## src/rtl/seq_pkg.sv

```systemverilog
// Shared encodings for the multi-cycle instruction sequencer: state codes,
// PC-source selects, trap causes and the post-retire next-state helper.
package seq_pkg;

    typedef enum logic [2:0] {
        IDLE   = 3'd0,
        FETCH  = 3'd1,
        DECODE = 3'd2,
        EXEC   = 3'd3,
        MEM    = 3'd4,
        WB     = 3'd5,
        TRAP   = 3'd6
    } state_e;

    typedef enum logic [1:0] {
        PC_PLUS4  = 2'd0,
        PC_TARGET = 2'd1,
        PC_TRAP   = 2'd2
    } pc_sel_e;

    typedef enum logic [1:0] {
        CAUSE_ILLEGAL   = 2'd0,
        CAUSE_IFETCH_TO = 2'd1,
        CAUSE_DMEM_TO   = 2'd2
    } cause_e;

    // After an instruction retires or traps, keep going only while run is high.
    function automatic state_e after_retire(input logic run);
        if (run) begin
            return FETCH;
        end else begin
            return IDLE;
        end
    endfunction

endpackage

```

## src/rtl/multicycle_seq_if.sv

```systemverilog
// Handshake/strobe bundle between the sequencer (master) and the
// memories, control unit and PC/regfile datapath (slave).
interface multicycle_seq_if #(parameter int CNT_W = 64);
    logic             run;
    logic             imem_req, imem_ready, ir_write;
    logic             cu_reg_write, cu_mem_read, cu_mem_write;
    logic             cu_branch, cu_jump, cu_csr_write_enable, cu_illegal;
    logic             branch_taken;
    logic             dmem_req, dmem_we, dmem_ready;
    logic             rf_we, csr_we, pc_write;
    logic [1:0]       pc_sel;
    logic             trap;
    logic [1:0]       trap_cause;
    logic             instret;
    logic [2:0]       state;
    logic [CNT_W-1:0] mcycle, minstret;

    modport master (
        input  run, imem_ready, cu_reg_write, cu_mem_read, cu_mem_write,
               cu_branch, cu_jump, cu_csr_write_enable, cu_illegal,
               branch_taken, dmem_ready,
        output imem_req, ir_write, dmem_req, dmem_we, rf_we, csr_we, pc_write,
               pc_sel, trap, trap_cause, instret, state, mcycle, minstret
    );

    modport slave (
        output run, imem_ready, cu_reg_write, cu_mem_read, cu_mem_write,
               cu_branch, cu_jump, cu_csr_write_enable, cu_illegal,
               branch_taken, dmem_ready,
        input  imem_req, ir_write, dmem_req, dmem_we, rf_we, csr_we, pc_write,
               pc_sel, trap, trap_cause, instret, state, mcycle, minstret
    );
endinterface

```

## src/rtl/seq_wdog.sv

```systemverilog
// Memory-wait watchdog: counts stalled cycles and flags expiry when the
// count reaches TIMEOUT. TIMEOUT=0 disables expiry altogether.
module seq_wdog #(
    parameter int TIMEOUT = 255
) (
    input  logic clk,
    input  logic rst_n,
    input  logic clear,
    input  logic count,
    output logic expired
);
    localparam int CW = (TIMEOUT > 0) ? $clog2(TIMEOUT + 1) : 1;

    logic [CW-1:0] cnt_q, cnt_d;

    assign expired = (TIMEOUT != 0) && (cnt_q == CW'(TIMEOUT));

    // Next count: clear wins, saturate at the expiry value.
    always_comb begin
        cnt_d = cnt_q;
        if (clear) begin
            cnt_d = {CW{1'b0}};
        end else if (count && (TIMEOUT != 0) && !expired) begin
            cnt_d = cnt_q + CW'(1);
        end else begin
            cnt_d = cnt_q;
        end
    end

    // Count register.
    always_ff @(posedge clk or negedge rst_n) begin
        if (!rst_n) begin
            cnt_q <= {CW{1'b0}};
        end else begin
            cnt_q <= cnt_d;
        end
    end
endmodule

```

## src/rtl/multicycle_seq.sv

```systemverilog
// Multi-cycle instruction sequencer: FETCH/DECODE/EXEC/MEM/WB/TRAP control.
// Optional performance counters are built only when SEQ_PERF_CNT_EN is defined.
module multicycle_seq
    import seq_pkg::*;
#(
    parameter int TIMEOUT = 255,
    parameter int CNT_W   = 64
) (
    input  logic               clk,
    input  logic               rst_n,
    multicycle_seq_if.master   bus
);
    state_e  state_q, state_d;
    cause_e  cause_q, cause_d;
    pc_sel_e pc_sel_s;
    logic    imem_req_s, ir_write_s, dmem_req_s, dmem_we_s;
    logic    rf_we_s, csr_we_s, pc_write_s, trap_s, instret_s;
    logic    wd_clear_s, wd_count_s, wd_expired_s;

    // Any state change restarts the wait count, so FETCH and MEM always begin at zero.
    assign wd_clear_s = (state_d != state_q);

    seq_wdog #(.TIMEOUT(TIMEOUT)) u_wdog (
        .clk     (clk),
        .rst_n   (rst_n),
        .clear   (wd_clear_s),
        .count   (wd_count_s),
        .expired (wd_expired_s)
    );

    // Next-state and strobe decode.
    always_comb begin
        state_d    = state_q;
        cause_d    = cause_q;
        imem_req_s = 1'b0;
        ir_write_s = 1'b0;
        dmem_req_s = 1'b0;
        dmem_we_s  = 1'b0;
        rf_we_s    = 1'b0;
        csr_we_s   = 1'b0;
        pc_write_s = 1'b0;
        pc_sel_s   = PC_PLUS4;
        trap_s     = 1'b0;
        instret_s  = 1'b0;
        wd_count_s = 1'b0;
        case (state_q)
            IDLE: begin
                if (bus.run) begin
                    state_d = FETCH;
                end else begin
                    state_d = IDLE;
                end
            end
            FETCH: begin
                imem_req_s = 1'b1;
                if (bus.imem_ready) begin
                    ir_write_s = 1'b1;
                    state_d    = DECODE;
                end else if (wd_expired_s) begin
                    state_d = TRAP;
                    cause_d = CAUSE_IFETCH_TO;
                end else begin
                    wd_count_s = 1'b1;
                end
            end
            DECODE: begin
                if (bus.cu_illegal) begin
                    state_d = TRAP;
                    cause_d = CAUSE_ILLEGAL;
                end else begin
                    state_d = EXEC;
                end
            end
            EXEC: begin
                if (bus.cu_mem_read || bus.cu_mem_write) begin
                    state_d = MEM;
                end else begin
                    state_d = WB;
                end
            end
            MEM: begin
                dmem_req_s = 1'b1;
                dmem_we_s  = bus.cu_mem_write;
                if (bus.dmem_ready) begin
                    // Stores have nothing to write back, so they retire here.
                    if (bus.cu_mem_write) begin
                        pc_write_s = 1'b1;
                        instret_s  = 1'b1;
                        state_d    = after_retire(bus.run);
                    end else begin
                        state_d = WB;
                    end
                end else if (wd_expired_s) begin
                    state_d = TRAP;
                    cause_d = CAUSE_DMEM_TO;
                end else begin
                    wd_count_s = 1'b1;
                end
            end
            WB: begin
                rf_we_s    = bus.cu_reg_write;
                csr_we_s   = bus.cu_csr_write_enable;
                pc_write_s = 1'b1;
                instret_s  = 1'b1;
                if (bus.cu_jump || (bus.cu_branch && bus.branch_taken)) begin
                    pc_sel_s = PC_TARGET;
                end else begin
                    pc_sel_s = PC_PLUS4;
                end
                state_d = after_retire(bus.run);
            end
            TRAP: begin
                trap_s     = 1'b1;
                pc_write_s = 1'b1;
                pc_sel_s   = PC_TRAP;
                state_d    = after_retire(bus.run);
            end
            default: begin
                state_d = IDLE;
            end
        endcase
    end

    // Control state and sticky trap cause.
    always_ff @(posedge clk or negedge rst_n) begin
        if (!rst_n) begin
            state_q <= IDLE;
            cause_q <= CAUSE_ILLEGAL;
        end else begin
            state_q <= state_d;
            cause_q <= cause_d;
        end
    end

    assign bus.imem_req   = imem_req_s;
    assign bus.ir_write   = ir_write_s;
    assign bus.dmem_req   = dmem_req_s;
    assign bus.dmem_we    = dmem_we_s;
    assign bus.rf_we      = rf_we_s;
    assign bus.csr_we     = csr_we_s;
    assign bus.pc_write   = pc_write_s;
    assign bus.pc_sel     = pc_sel_s;
    assign bus.trap       = trap_s;
    assign bus.trap_cause = cause_q;
    assign bus.instret    = instret_s;
    assign bus.state      = state_q;

`ifdef SEQ_PERF_CNT_EN
    logic [CNT_W-1:0] mcycle_q, mcycle_d, minstret_q, minstret_d;

    // Counter increments; both wrap naturally at 2^CNT_W.
    always_comb begin
        mcycle_d = mcycle_q + CNT_W'(1);
        if (instret_s) begin
            minstret_d = minstret_q + CNT_W'(1);
        end else begin
            minstret_d = minstret_q;
        end
    end

    // Counter registers.
    always_ff @(posedge clk or negedge rst_n) begin
        if (!rst_n) begin
            mcycle_q   <= {CNT_W{1'b0}};
            minstret_q <= {CNT_W{1'b0}};
        end else begin
            mcycle_q   <= mcycle_d;
            minstret_q <= minstret_d;
        end
    end

    assign bus.mcycle   = mcycle_q;
    assign bus.minstret = minstret_q;
`else
    assign bus.mcycle   = {CNT_W{1'b0}};
    assign bus.minstret = {CNT_W{1'b0}};
`endif
endmodule

```

## src/flat_wrapper.sv

```systemverilog
// flat-port wrapper written by rule: the top's interface ports become plain ports
module multicycle_seq_flat import seq_pkg::*;
#(
    parameter int TIMEOUT = 255,
    parameter int CNT_W   = 64
)
  (clk, rst_n, bus_run, bus_imem_ready, bus_cu_reg_write, bus_cu_mem_read, bus_cu_mem_write, bus_cu_branch, bus_cu_jump, bus_cu_csr_write_enable, bus_cu_illegal, bus_branch_taken, bus_dmem_ready, bus_imem_req, bus_ir_write, bus_dmem_req, bus_dmem_we, bus_rf_we, bus_csr_we, bus_pc_write, bus_pc_sel, bus_trap, bus_trap_cause, bus_instret, bus_state, bus_mcycle, bus_minstret);
  multicycle_seq_if #(.CNT_W(CNT_W)) bus_i ();
  input  logic clk;
  input  logic rst_n;
  input wire logic [$bits(bus_i.run)-1:0] bus_run;
  input wire logic [$bits(bus_i.imem_ready)-1:0] bus_imem_ready;
  input wire logic [$bits(bus_i.cu_reg_write)-1:0] bus_cu_reg_write;
  input wire logic [$bits(bus_i.cu_mem_read)-1:0] bus_cu_mem_read;
  input wire logic [$bits(bus_i.cu_mem_write)-1:0] bus_cu_mem_write;
  input wire logic [$bits(bus_i.cu_branch)-1:0] bus_cu_branch;
  input wire logic [$bits(bus_i.cu_jump)-1:0] bus_cu_jump;
  input wire logic [$bits(bus_i.cu_csr_write_enable)-1:0] bus_cu_csr_write_enable;
  input wire logic [$bits(bus_i.cu_illegal)-1:0] bus_cu_illegal;
  input wire logic [$bits(bus_i.branch_taken)-1:0] bus_branch_taken;
  input wire logic [$bits(bus_i.dmem_ready)-1:0] bus_dmem_ready;
  output wire logic [$bits(bus_i.imem_req)-1:0] bus_imem_req;
  output wire logic [$bits(bus_i.ir_write)-1:0] bus_ir_write;
  output wire logic [$bits(bus_i.dmem_req)-1:0] bus_dmem_req;
  output wire logic [$bits(bus_i.dmem_we)-1:0] bus_dmem_we;
  output wire logic [$bits(bus_i.rf_we)-1:0] bus_rf_we;
  output wire logic [$bits(bus_i.csr_we)-1:0] bus_csr_we;
  output wire logic [$bits(bus_i.pc_write)-1:0] bus_pc_write;
  output wire logic [$bits(bus_i.pc_sel)-1:0] bus_pc_sel;
  output wire logic [$bits(bus_i.trap)-1:0] bus_trap;
  output wire logic [$bits(bus_i.trap_cause)-1:0] bus_trap_cause;
  output wire logic [$bits(bus_i.instret)-1:0] bus_instret;
  output wire logic [$bits(bus_i.state)-1:0] bus_state;
  output wire logic [$bits(bus_i.mcycle)-1:0] bus_mcycle;
  output wire logic [$bits(bus_i.minstret)-1:0] bus_minstret;
  assign bus_i.run = bus_run;
  assign bus_i.imem_ready = bus_imem_ready;
  assign bus_i.cu_reg_write = bus_cu_reg_write;
  assign bus_i.cu_mem_read = bus_cu_mem_read;
  assign bus_i.cu_mem_write = bus_cu_mem_write;
  assign bus_i.cu_branch = bus_cu_branch;
  assign bus_i.cu_jump = bus_cu_jump;
  assign bus_i.cu_csr_write_enable = bus_cu_csr_write_enable;
  assign bus_i.cu_illegal = bus_cu_illegal;
  assign bus_i.branch_taken = bus_branch_taken;
  assign bus_i.dmem_ready = bus_dmem_ready;
  assign bus_imem_req = bus_i.imem_req;
  assign bus_ir_write = bus_i.ir_write;
  assign bus_dmem_req = bus_i.dmem_req;
  assign bus_dmem_we = bus_i.dmem_we;
  assign bus_rf_we = bus_i.rf_we;
  assign bus_csr_we = bus_i.csr_we;
  assign bus_pc_write = bus_i.pc_write;
  assign bus_pc_sel = bus_i.pc_sel;
  assign bus_trap = bus_i.trap;
  assign bus_trap_cause = bus_i.trap_cause;
  assign bus_instret = bus_i.instret;
  assign bus_state = bus_i.state;
  assign bus_mcycle = bus_i.mcycle;
  assign bus_minstret = bus_i.minstret;
  multicycle_seq #(.TIMEOUT(TIMEOUT), .CNT_W(CNT_W)) u_core (.clk(clk), .rst_n(rst_n), .bus(bus_i));
endmodule
```

## config.mk

```make
export PLATFORM = ihp-sg13g2
export DESIGN_NAME = multicycle_seq_flat
export DESIGN_NICKNAME = d
export VERILOG_FILES = /design/src/rtl/seq_pkg.sv /design/src/rtl/multicycle_seq_if.sv /design/src/rtl/seq_wdog.sv /design/src/rtl/multicycle_seq.sv /design/src/flat_wrapper.sv
export SDC_FILE = /design/constraint.sdc
export NUM_CORES = 1
export LEC_CHECK = 0
export ABC_AREA = 1
export BUFFER_PORTS_ARGS = -buffer_cell sg13g2_buf_4
export CORE_ASPECT_RATIO = 0.6
export CORE_UTILIZATION = 40
export DETAILED_ROUTE_END_ITERATION = 7
export PLACE_DENSITY = 0.83
export RECOVER_POWER = 50
export SKIP_CTS_REPAIR_TIMING = 1
export SLEW_MARGIN = 25
export SYNTH_ARGS = -nofsm -noshare
export SYNTH_HDL_FRONTEND = slang
export SYNTH_SLANG_ARGS = --single-unit
```

## constraint.sdc

```tcl
create_clock -name clk -period 2.3 [get_ports clk]
set_clock_uncertainty 0.15 [all_clocks]
set_input_delay 0.345 -clock clk [delete_from_list [all_inputs] [get_ports clk]]
set_output_delay 0.345 -clock clk [all_outputs]
set_load 0.005 [all_outputs]
```

==> impl_metrics.py, run 1 <==
metrics = {
    "critical_path": {
        "cp_num_cells": 5,
        "r2r-end": "u_core.u_wdog.cnt_q[0]",
        "r2r_slack_ns": 0.73,
        "path_cells": "buf_1 > nand3_1 > o21ai_1 > nand2b_1 > buf_4",
        "timing_worst_setup_path_type": "reg2out",
        "rr_startpoint": "u_core.bus.state[2]",
        "required_ns": 1.80,
        "startpoint_type": "flip-flop",
        "crit_buf_inv": 2,
        "crit_family": "simple AND/OR/NAND/NOR gates",
        "arrival_ns": 1.25,
        "cp_slowest_cell": "nand3_1",
        "slowest_delay_ns": 0.28,
        "critPathMaxFanout": 7,
        "rr_worst_depth": 10,
        "endpoint": "bus_pc_write",
        "cp-startpoint": "u_core.bus.state[2]",
        "end_kind": "output pin",
    },
    "grt": {
        "grt_pass1_wl_mm": 9.799,
        "busiest_layer": "Metal2",
        "use_metal4": 0,
        "grt_overflow": 0,
        "grt_util_all_layers": 0.06449,
        "metal3_usage": 0.1141,
        "use_metal2": 0.1479,
        "grt_pass1_vias": 1253,
        "antenna_found_initial": 0,
        "grt_start_max_net_pins": 9,
    },
    "drt": {
        "drt-wirelength-per-cell_microns": 23.88,
        "via_per_inst": 4.000,
        "routed_wl_mm": 6.925,
        "wl_metal4_microns": 63,
        "wl_metal3_mm": 3.405,
        "drt-pass1-iter-count": 4,
        "wirelength_metal2_mm": 3.456,
        "ant_nets": 0,
        "vias": 1160,
        "drt_iter0_drc": 110,
        "drc_errors": 0,
    },
    "timing": {
        "period_needed_ns": 1.742,
        "rsz0062_at_grt": "no",
        "worst_pin_slew_ns": 0.2799,
        "drv_fanout": 0,
        "setup_viol": 0,
        "finalHoldViolCount": 0,
        "slew_headroom": 0.8884,
        "drv_slew": 0,
        "timing.fmax_ghz": 0.5739,
        "timing.final.crit_share": 0.7576,
        "setup_tns_ns": 0,
        "timing.hold.ws_ns": 0.1688,
    },
    "layout": {
        "layout.nets": 304,
        "drive_gt1_frac": 0.1655,
        "antenna_cells": 0,
        "syn_to_final_growth_pct": 14.68,
        "fin_cells": 290,
        "nFillCells": 395,
        "design_area_sq_um": 3090,
    },
    "logic_synthesis": {
        "synth_top_area_cell": "buf_1",
        "yosys-top-cells-count": "129 x buf_1, 18 x nand2_1, 16 x nor2_1",
        "yosysWarningCount": 1,
        "yosysUniqueCellTypes": 26,
        "synthesis.area_sq_um": 2694,
        "yosysMostFrequentCell": "buf_1",
        "synth_area_leaders": "buf_1 35%, dfrbpq_1 24%, nand3_1 5.1%",
        "synth_cells": 258,
        "synth_flop_cell": "dfrbpq_1",
        "synth_top_area_share": 0.3475,
        "ys_ff_latch": 13,
        "ys_seq_area_frac": 0.2364,
        "postSynthAreaPerCell_sq_um": 10.44,
    },
    "outcome": {
        "status": "finished clean",
    },
    "clock_network": {
        "cts.htree.levels": 1,
        "cts_root_buffer": "buf_4",
        "cts.clk_slew.worst_paths_ns": 0.05,
        "clk-insertion-delay-late_ns": 0.18,
        "tritoncts": "built",
        "numCtsBuffers": 3,
        "cts_buffer_depth": 2,
        "cts.sinks": 13,
    },
    "floorplan": {
        "ios": 157,
        "nWellTaps": 0,
        "fp.dieW_microns": 141.0,
        "core_area_sq_um": 6387,
        "fp.dieArea_sq_um": 13890,
        "die_h_microns": 98.58,
        "rows": 16,
        "start_util": 0.4219,
    },
    "pwr": {
        "peakVddDrop_v": 0.003293,
        "p_total_mw": 0.9833,
        "switching_power_mw": 0.3819,
        "p_comb_frac": 0.492,
        "p_per_area_nw_per_um2": 318.2,
        "p_int_mw": 0.6012,
        "seqPwrFrac": 0.404,
        "swShare": 0.3884,
        "p_leak_nw": 215.7,
        "p_clk_frac": 0.104,
    },
    "flow_run": {
        "maxCapViolCount": 0,
    },
    "placed_design": {
        "port_buffers": 28,
        "place_inst": 286,
        "routabilityCongestion": 0.5991,
        "hpwlAfterDp_mm": 6.265,
        "place_area_sq_um": 3063,
    },
    "worst_hold_path": {
        "worst_hold_path_type": "reg2reg",
    },
}
[final cells by class]
class / count / area [sq um] / share of cell area
tie cells: 128 / 929.0 / 0.3006
clock inverters: 1 / 5.443 / 0.001762
repair buffers: 31 / 413.7 / 0.1339
flip-flops and latches: 13 / 636.9 / 0.2061
multi-input cells: 101 / 968.9 / 0.3136
inverters: 13 / 92.53 / 0.02995
clock buffers: 3 / 43.55 / 0.01409
[worst min path at each step]
stage                               end                      from  cells after the start
5_1_grt        u_core.bus.trap_cause[1]  u_core.bus.trap_cause[1]                      1
4_1_cts          u_core.u_wdog.cnt_q[7]    u_core.u_wdog.cnt_q[7]                      2
3_5_place_dp     u_core.u_wdog.cnt_q[7]    u_core.u_wdog.cnt_q[7]                      2
6_report       u_core.bus.trap_cause[0]  u_core.bus.trap_cause[0]                      1
2_1_floorplan    u_core.u_wdog.cnt_q[7]    u_core.u_wdog.cnt_q[7]                      2
3_3_place_gp     u_core.u_wdog.cnt_q[7]    u_core.u_wdog.cnt_q[7]                      2
[sequential cells by signal, summed over array words and instances, names as in the netlist]
signal and cells:
u_core.bus.state 3, u_core.bus.trap_cause 2, u_core.u_wdog.cnt_q 8
[kinds of logic (layout without fill, tap and decap cells)]
family	Yosys count	after routing	share of synthesized area
AOI/OAI and AO/OA	8	8	0.02694
xor gates and xnor gates	5	5	0.02694
buffers and inverters	143	48	0.3987
DFF	13	13	0.2364
muxes	2	2	0.01347
other	1	128	0.002694
and+or+nand+nor	86	86	0.2949
[layer usage]
layer | up-vias | share of wire
Metal5 | - | 0
Metal4 | 0 | 0.0091
Metal3 | 24 | 0.49
Metal2 | 514 | 0.50
Metal1 | 622 | -
[placed cells by master, fill, tap and decap left out]
master         netlist  layout
inv_2                2       2
nor2b_1              4       4
nor3_2               5       5
buf_1              129       5
nand2_1             18      19
o21ai_1              3       3
nor2_1              16      17
inv_8                1       1
nand4_1              3       3
nand3_1             15      15
a21oi_1              5       5
tielo                1     128
nor2_2               4       3
nor2b_2              1       1
buf_4                0      25
mux2_1               2       2
nand2b_2             1       1
nand2_2             10       9
inv_1                9      10
xnor2_1              2       2
xor2_1               3       3
nor3_1               7       7
inv_4                1       1
dfrbpq_1            13      13
nand2b_1             1       1
dlygate4sd2_1        0       4
and2_1               1       1
[metrics by stage]
step | util | setup WS [ns]
after CTS | 0.4872 | 0.5561
after floorplan | - | 1.034
after global routing | 0.4838 | 0.4797
final | 0.4838 | 0.5576
after detailed placement | 0.4795 | 0.7559
after global placement | 0.4795 | 0.7862
[power groups by stage]
stage / Clock [mW] / Combinational [mW] / Sequential, mW
final: 0.102 / 0.484 / 0.397
after global routing: 0.114 / 0.539 / 0.400
after CTS: 0.101 / 0.481 / 0.400
after detailed placement: 0 / 0.479 / 0.404
after global placement: 0 / 0.474 / 0.404
after floorplan: 0 / 0.355 / 0.406
(Power assumes the default switching activity.)
==> run 2, diff against run 1 <==
==> constraint.sdc (replaced) <==
create_clock -name clk -period 1.8 [get_ports clk]
set_clock_uncertainty 0.15 [all_clocks]
set_input_delay 0.27 -clock clk [delete_from_list [all_inputs] [get_ports clk]]
set_output_delay 0.27 -clock clk [all_outputs]
set_load 0.005 [all_outputs]
==> run 2 against run 1 <==
Combinational power up 24%. Power up 26%. Non-clock buffer count up 1. Largest cell class unchanged.
==> impl_metrics.py, run 2 (same netlist as run 1, synthesis figures left out) <==
metrics = {
    "outcome": {
        "status": "finished clean",
    },
    "critical_path": {
        "critPathMaxFanout": 7,
        "r2r-end": "u_core.u_wdog.cnt_q[0]",
        "timing_worst_setup_path_type": "reg2out",
        "r2r_slack_ns": 0.29,
        "rr_worst_depth": 10,
        "required_ns": 1.38,
        "arrival_ns": 1.12,
        "startpoint_type": "flip-flop",
        "rr_startpoint": "u_core.bus.state[2]",
        "end_kind": "output pin",
    },
    "pwr": {
        "p_leak_nw": 214.3,
        "p_per_area_nw_per_um2": 400.5,
        "peakVddDrop_v": 0.007065,
    },
    "timing": {
        "setup_viol": 0,
        "slew_headroom": 0.8864,
        "rsz0062_at_grt": "no",
        "drv_fanout": 0,
        "setup_tns_ns": 0,
        "timing.final.crit_share": 0.8540,
        "worst_pin_slew_ns": 0.2848,
        "finalHoldViolCount": 0,
        "timing.hold.ws_ns": 0.1653,
        "timing.fmax_ghz": 0.6506,
        "drv_slew": 0,
        "period_needed_ns": 1.537,
    },
    "layout": {
        "layout_common_cells": "128 x tielo, 25 x buf_4, 19 x nand2_1, 17 x nor2_1, 15 x nand3_1",
        "antenna_cells": 0,
        "largest-register": "u_core.u_wdog.cnt_q",
        "layout.nets": 305,
        "syn_to_final_growth_pct": 15.22,
        "layout_commonest_cell": "tielo",
        "largest_register_ffs": 8,
        "drive_gt1_frac": 0.1649,
    },
    "drt": {
        "drc_errors": 0,
        "drt-wirelength-per-cell_microns": 23.01,
        "routed_wl_mm": 6.696,
        "drt-pass1-iter-count": 4,
        "ant_nets": 0,
        "drt_iter0_drc": 37,
        "vias": 1141,
        "via_per_inst": 3.921,
    },
    "grt": {
        "use_metal4": 0,
        "grt_start_max_net_pins": 8,
        "use_metal2": 0.1465,
        "metal3_usage": 0.1085,
        "grt_pass1_vias": 1297,
        "antenna_found_initial": 0,
        "grt_overflow": 0,
        "grt_util_all_layers": 0.06256,
        "busiest_layer": "Metal2",
        "grt_pass1_wl_mm": 9.734,
    },
    "placed_design": {
        "port_buffers": 28,
        "hpwlAfterDp_mm": 6.089,
        "routabilityCongestion": 0.5989,
    },
    "flow_run": {
        "maxCapViolCount": 0,
    },
    "floorplan": {
        "ios": 157,
        "nWellTaps": 0,
        "core_area_sq_um": 6387,
        "fp.dieArea_sq_um": 13890,
        "rows": 16,
        "fp.dieW_microns": 141.0,
        "die_h_microns": 98.58,
        "start_util": 0.4219,
    },
    "clock_network": {
        "cts.clk_slew.worst_paths_ns": 0.05,
        "numCtsBuffers": 3,
        "clk-insertion-delay-late_ns": 0.17,
        "cts_buffer_depth": 2,
        "tritoncts": "built",
        "cts.htree.levels": 1,
        "cts_root_buffer": "buf_4",
        "cts.sinks": 13,
    },
    "worst_hold_path": {
        "worst_hold_path_type": "in2async",
    },
}
==> run 2: cell count changes in the layout (fill, tap and decap cells not counted), sizes merged <==
cell	change
dlygate4sd2	+1
==> run 2: how the worst max path moves through the flow <==
| stage | cells past startpoint | startpoint | end | slack, ns |
|---|---|---|---|---|
| 2_1_floorplan | 9 | u_core.bus.state[0] | u_core.u_wdog.cnt_q[3] | 0.53 |
| 3_3_place_gp | 9 | u_core.bus.state[2] | u_core.u_wdog.cnt_q[3] | 0.35 |
| 3_5_place_dp | 9 | u_core.bus.state[2] | u_core.u_wdog.cnt_q[3] | 0.32 |
| 4_1_cts | 5 | u_core.bus.state[0] | bus_pc_write | 0.26 |
| 5_1_grt | 7 | u_core.bus.state[0] | u_core.u_wdog.cnt_q[0] | 0.12 |
| 6_report | 5 | u_core.bus.state[0] | bus_pc_write | 0.26 |
==> run 2: cell type report <==
| cell class | count | area, sq um |
|---|---|---|
| clock buffer | 3 | 43.55 |
| timing repair buffer | 32 | 428.2 |
| sequential | 13 | 636.9 |
| multi-input combinational | 101 | 968.9 |
| fill | 394 | 3282 |
| clock inverter | 1 | 5.443 |
| tie | 128 | 929.0 |
| inverter | 13 | 92.53 |
==> run 2: metrics by stage <==
stage	instances	worst slack (ns)	util	area [sq um]	total power, mW
final	291	0.2629	0.4861	3104	1.243
after global routing	291	0.1193	0.4861	3104	1.339
after CTS	291	0.2629	0.4884	3119	1.244
after detailed placement	287	0.3225	0.4807	3070	1.118
after global placement	287	0.3497	0.4807	3070	1.125
after floorplan	385	0.5338	-	3616	0.9731
==> run 2: power by group <==
part           total (mW)  internal, mW  switching (mW)
sequential          0.518         0.466          0.0518
combinational       0.599         0.242           0.357
clock               0.126        0.0632          0.0630
total                1.24         0.772           0.471
==> run 2: worst max-delay path, cell delays in order, from the launching register on <==
cell and delay [ns]:
dfrbpq_1 0.30, nor2_2 0.13, nand3_1 0.16, o21ai_1 0.15, nand2b_1 0.11, buf_4 0.10
==> run 2: routing by layer <==
layer	routed length [microns]	vias to the layer above	part of all wire
Metal5	0	-	0
Metal4	66	0	0.0099
Metal3	3252	18	0.49
Metal2	3377	498	0.50
Metal1	-	625	-
==> run 3, diff against run 2 <==
==> constraint.sdc (replaced) <==
create_clock -name clk -period 1.8 [get_ports clk]
set_clock_uncertainty 0.15 [all_clocks]
set_input_delay 0.27 -clock clk [delete_from_list [all_inputs] [get_ports clk]]
set_output_delay 0.27 -clock clk [all_outputs]
set_load 0.02 [all_outputs]
==> run 3 against run 2 <==
Die area did not move. Wire length is 0.21% higher. Sequential cell count stayed put. Cell count is the same. Sequential power about the same. Non-clock buffer count unchanged. Combinational power grew 18%. First-iteration DRC count shrank 32%. Sequential share of layout area rose by 0.24 points. Largest cell class unchanged.
==> impl_metrics.py, run 3 (same netlist as run 1, synthesis figures left out) <==
metrics = {
    "clock_network": {
        "cts.htree.levels": 1,
        "cts.clk_slew.worst_paths_ns": 0.05,
        "cts_root_buffer": "buf_4",
        "tritoncts": "built",
        "clk-insertion-delay-late_ns": 0.17,
        "cts.sinks": 13,
        "numCtsBuffers": 3,
        "cts_buffer_depth": 2,
    },
    "critical_path": {
        "timing_worst_setup_path_type": "reg2out",
        "required_ns": 1.38,
        "arrival_ns": 1.14,
        "end_kind": "output pin",
        "slowest_delay_ns": 0.30,
        "startpoint_type": "flip-flop",
        "critPathMaxFanout": 7,
        "cp_slowest_cell": "dfrbpq_1",
        "path_cells": "nor2_2 > nand3_1 > o21ai_1 > nand2b_1 > buf_4",
    },
    "timing": {
        "setup_viol": 0,
        "drv_slew": 0,
        "period_needed_ns": 1.563,
        "slew_headroom": 0.8845,
        "timing.final.crit_share": 0.8685,
        "setup_ws_ns": 0.2368,
        "timing.fmax_ghz": 0.6397,
        "setup_tns_ns": 0,
        "worst_pin_slew_ns": 0.2897,
        "rsz0062_at_grt": "no",
        "drv_fanout": 0,
        "finalHoldViolCount": 0,
    },
    "placed_design": {
        "port_buffers": 28,
        "pre_cts_ws_ns": 0.3225,
        "hpwlAfterDp_mm": 6.089,
        "place_inst": 287,
        "routabilityCongestion": 0.5989,
    },
    "drt": {
        "drt-wirelength-per-cell_microns": 23.06,
        "drt_iter0_drc": 25,
        "ant_nets": 0,
        "routed_wl_mm": 6.710,
        "drt-pass1-iter-count": 4,
        "drc_errors": 0,
        "vias": 1140,
        "via_per_inst": 3.918,
    },
    "layout": {
        "antenna_cells": 0,
        "largest-register": "u_core.u_wdog.cnt_q",
        "layout_commonest_cell": "tielo",
        "layout_common_cells": "128 x tielo, 25 x buf_4, 19 x nand2_1, 17 x nor2_1, 15 x nand3_1",
        "largest_register_ffs": 8,
        "multi_input_comb_area_sq_um": 968.9,
        "seq_area_sq_um": 636.9,
        "nFillCells": 399,
        "fin_cells": 291,
        "fin_util": 0.4804,
        "syn_to_final_growth_pct": 13.87,
        "layout.nets": 305,
        "drive_gt1_frac": 0.1649,
    },
    "grt": {
        "grt_pass1_wl_mm": 9.734,
        "antenna_found_initial": 0,
        "grt_util_all_layers": 0.06256,
        "grt_start_max_net_pins": 8,
        "grt_pass1_vias": 1297,
        "grt_overflow": 0,
    },
    "floorplan": {
        "core_area_sq_um": 6387,
        "nWellTaps": 0,
        "ios": 157,
        "start_util": 0.4219,
        "fp.dieArea_sq_um": 13890,
        "die_h_microns": 98.58,
        "fp.dieW_microns": 141.0,
        "rows": 16,
    },
    "pwr": {
        "p_per_area_nw_per_um2": 441.6,
        "peakVddDrop_v": 0.007123,
        "p_leak_nw": 215.9,
    },
    "outcome": {
        "status": "finished clean",
    },
    "worst_hold_path": {
        "worst_hold_path_type": "in2async",
    },
    "flow_run": {
        "maxCapViolCount": 0,
    },
}
run 3: changes by cell type in the layout (fill, tap and decap cells not counted), sizes merged:
| cell | before | now |
|---|---|---|
| buf | 30 | 35 |
| dlygate4sd2 | 5 | 0 |
run 3: area by class of cell:
type,count,share of cell area
Clock buffer,3,0.01419
Tie cell,128,0.3028
Clock inverter,1,0.001774
Sequential cell,13,0.2076
Timing Repair Buffer,32,0.1277
Inverter,13,0.03016
Multi-Input combinational cell,101,0.3158
run 3: critical path: cells and delay by family (launching register included):
kind | cells | cell delay (ns)
flip-flops | 1 | 0.30
buffers and inverters | 1 | 0.11
AND/OR/NAND/NOR | 3 | 0.40
AO/OA/AOI/OAI | 1 | 0.16
run 3: metal layers:
metal / GRT usage / wire length (microns) / vias up
Metal1: - / - / 625
Metal3: 0.1085 / 3265 / 14
Metal2: 0.1465 / 3374 / 501
Metal4: 0 / 71 / 0
Metal5: 0 / 0 / -
run 3: worst paths after layout:
path	cells after the start	startpoint	slack, ns	endpoint
min reg2reg	2	u_core.u_wdog.cnt_q[7]	0.17	u_core.u_wdog.cnt_q[7]
max reg2reg	10	u_core.bus.state[2]	0.29	u_core.u_wdog.cnt_q[0]
max	5	u_core.bus.state[0]	0.24	bus_pc_write
min	1	rst_n	0.17	u_core.bus.state[0]
max in group asynchronous	2	rst_n	1.09	u_core.u_wdog.cnt_q[5]
min in group clk	2	u_core.u_wdog.cnt_q[7]	0.17	u_core.u_wdog.cnt_q[7]
run 3: report_power, final:
group	switching (mW)	internal, mW
registers	0.0534	0.466
logic	0.486	0.223
clock network	0.0630	0.0632
run 3: metrics by stage:
stage	hold slack (ns)	power, mW	cell area (sq um)
floorplan	0.1215	1.106	3616
global placement	0.1502	1.256	3070
detailed placement	0.1465	1.249	3070
CTS	0.1287	1.375	3119
global route	0.1872	1.452	3068
finish	0.1695	1.355	3068
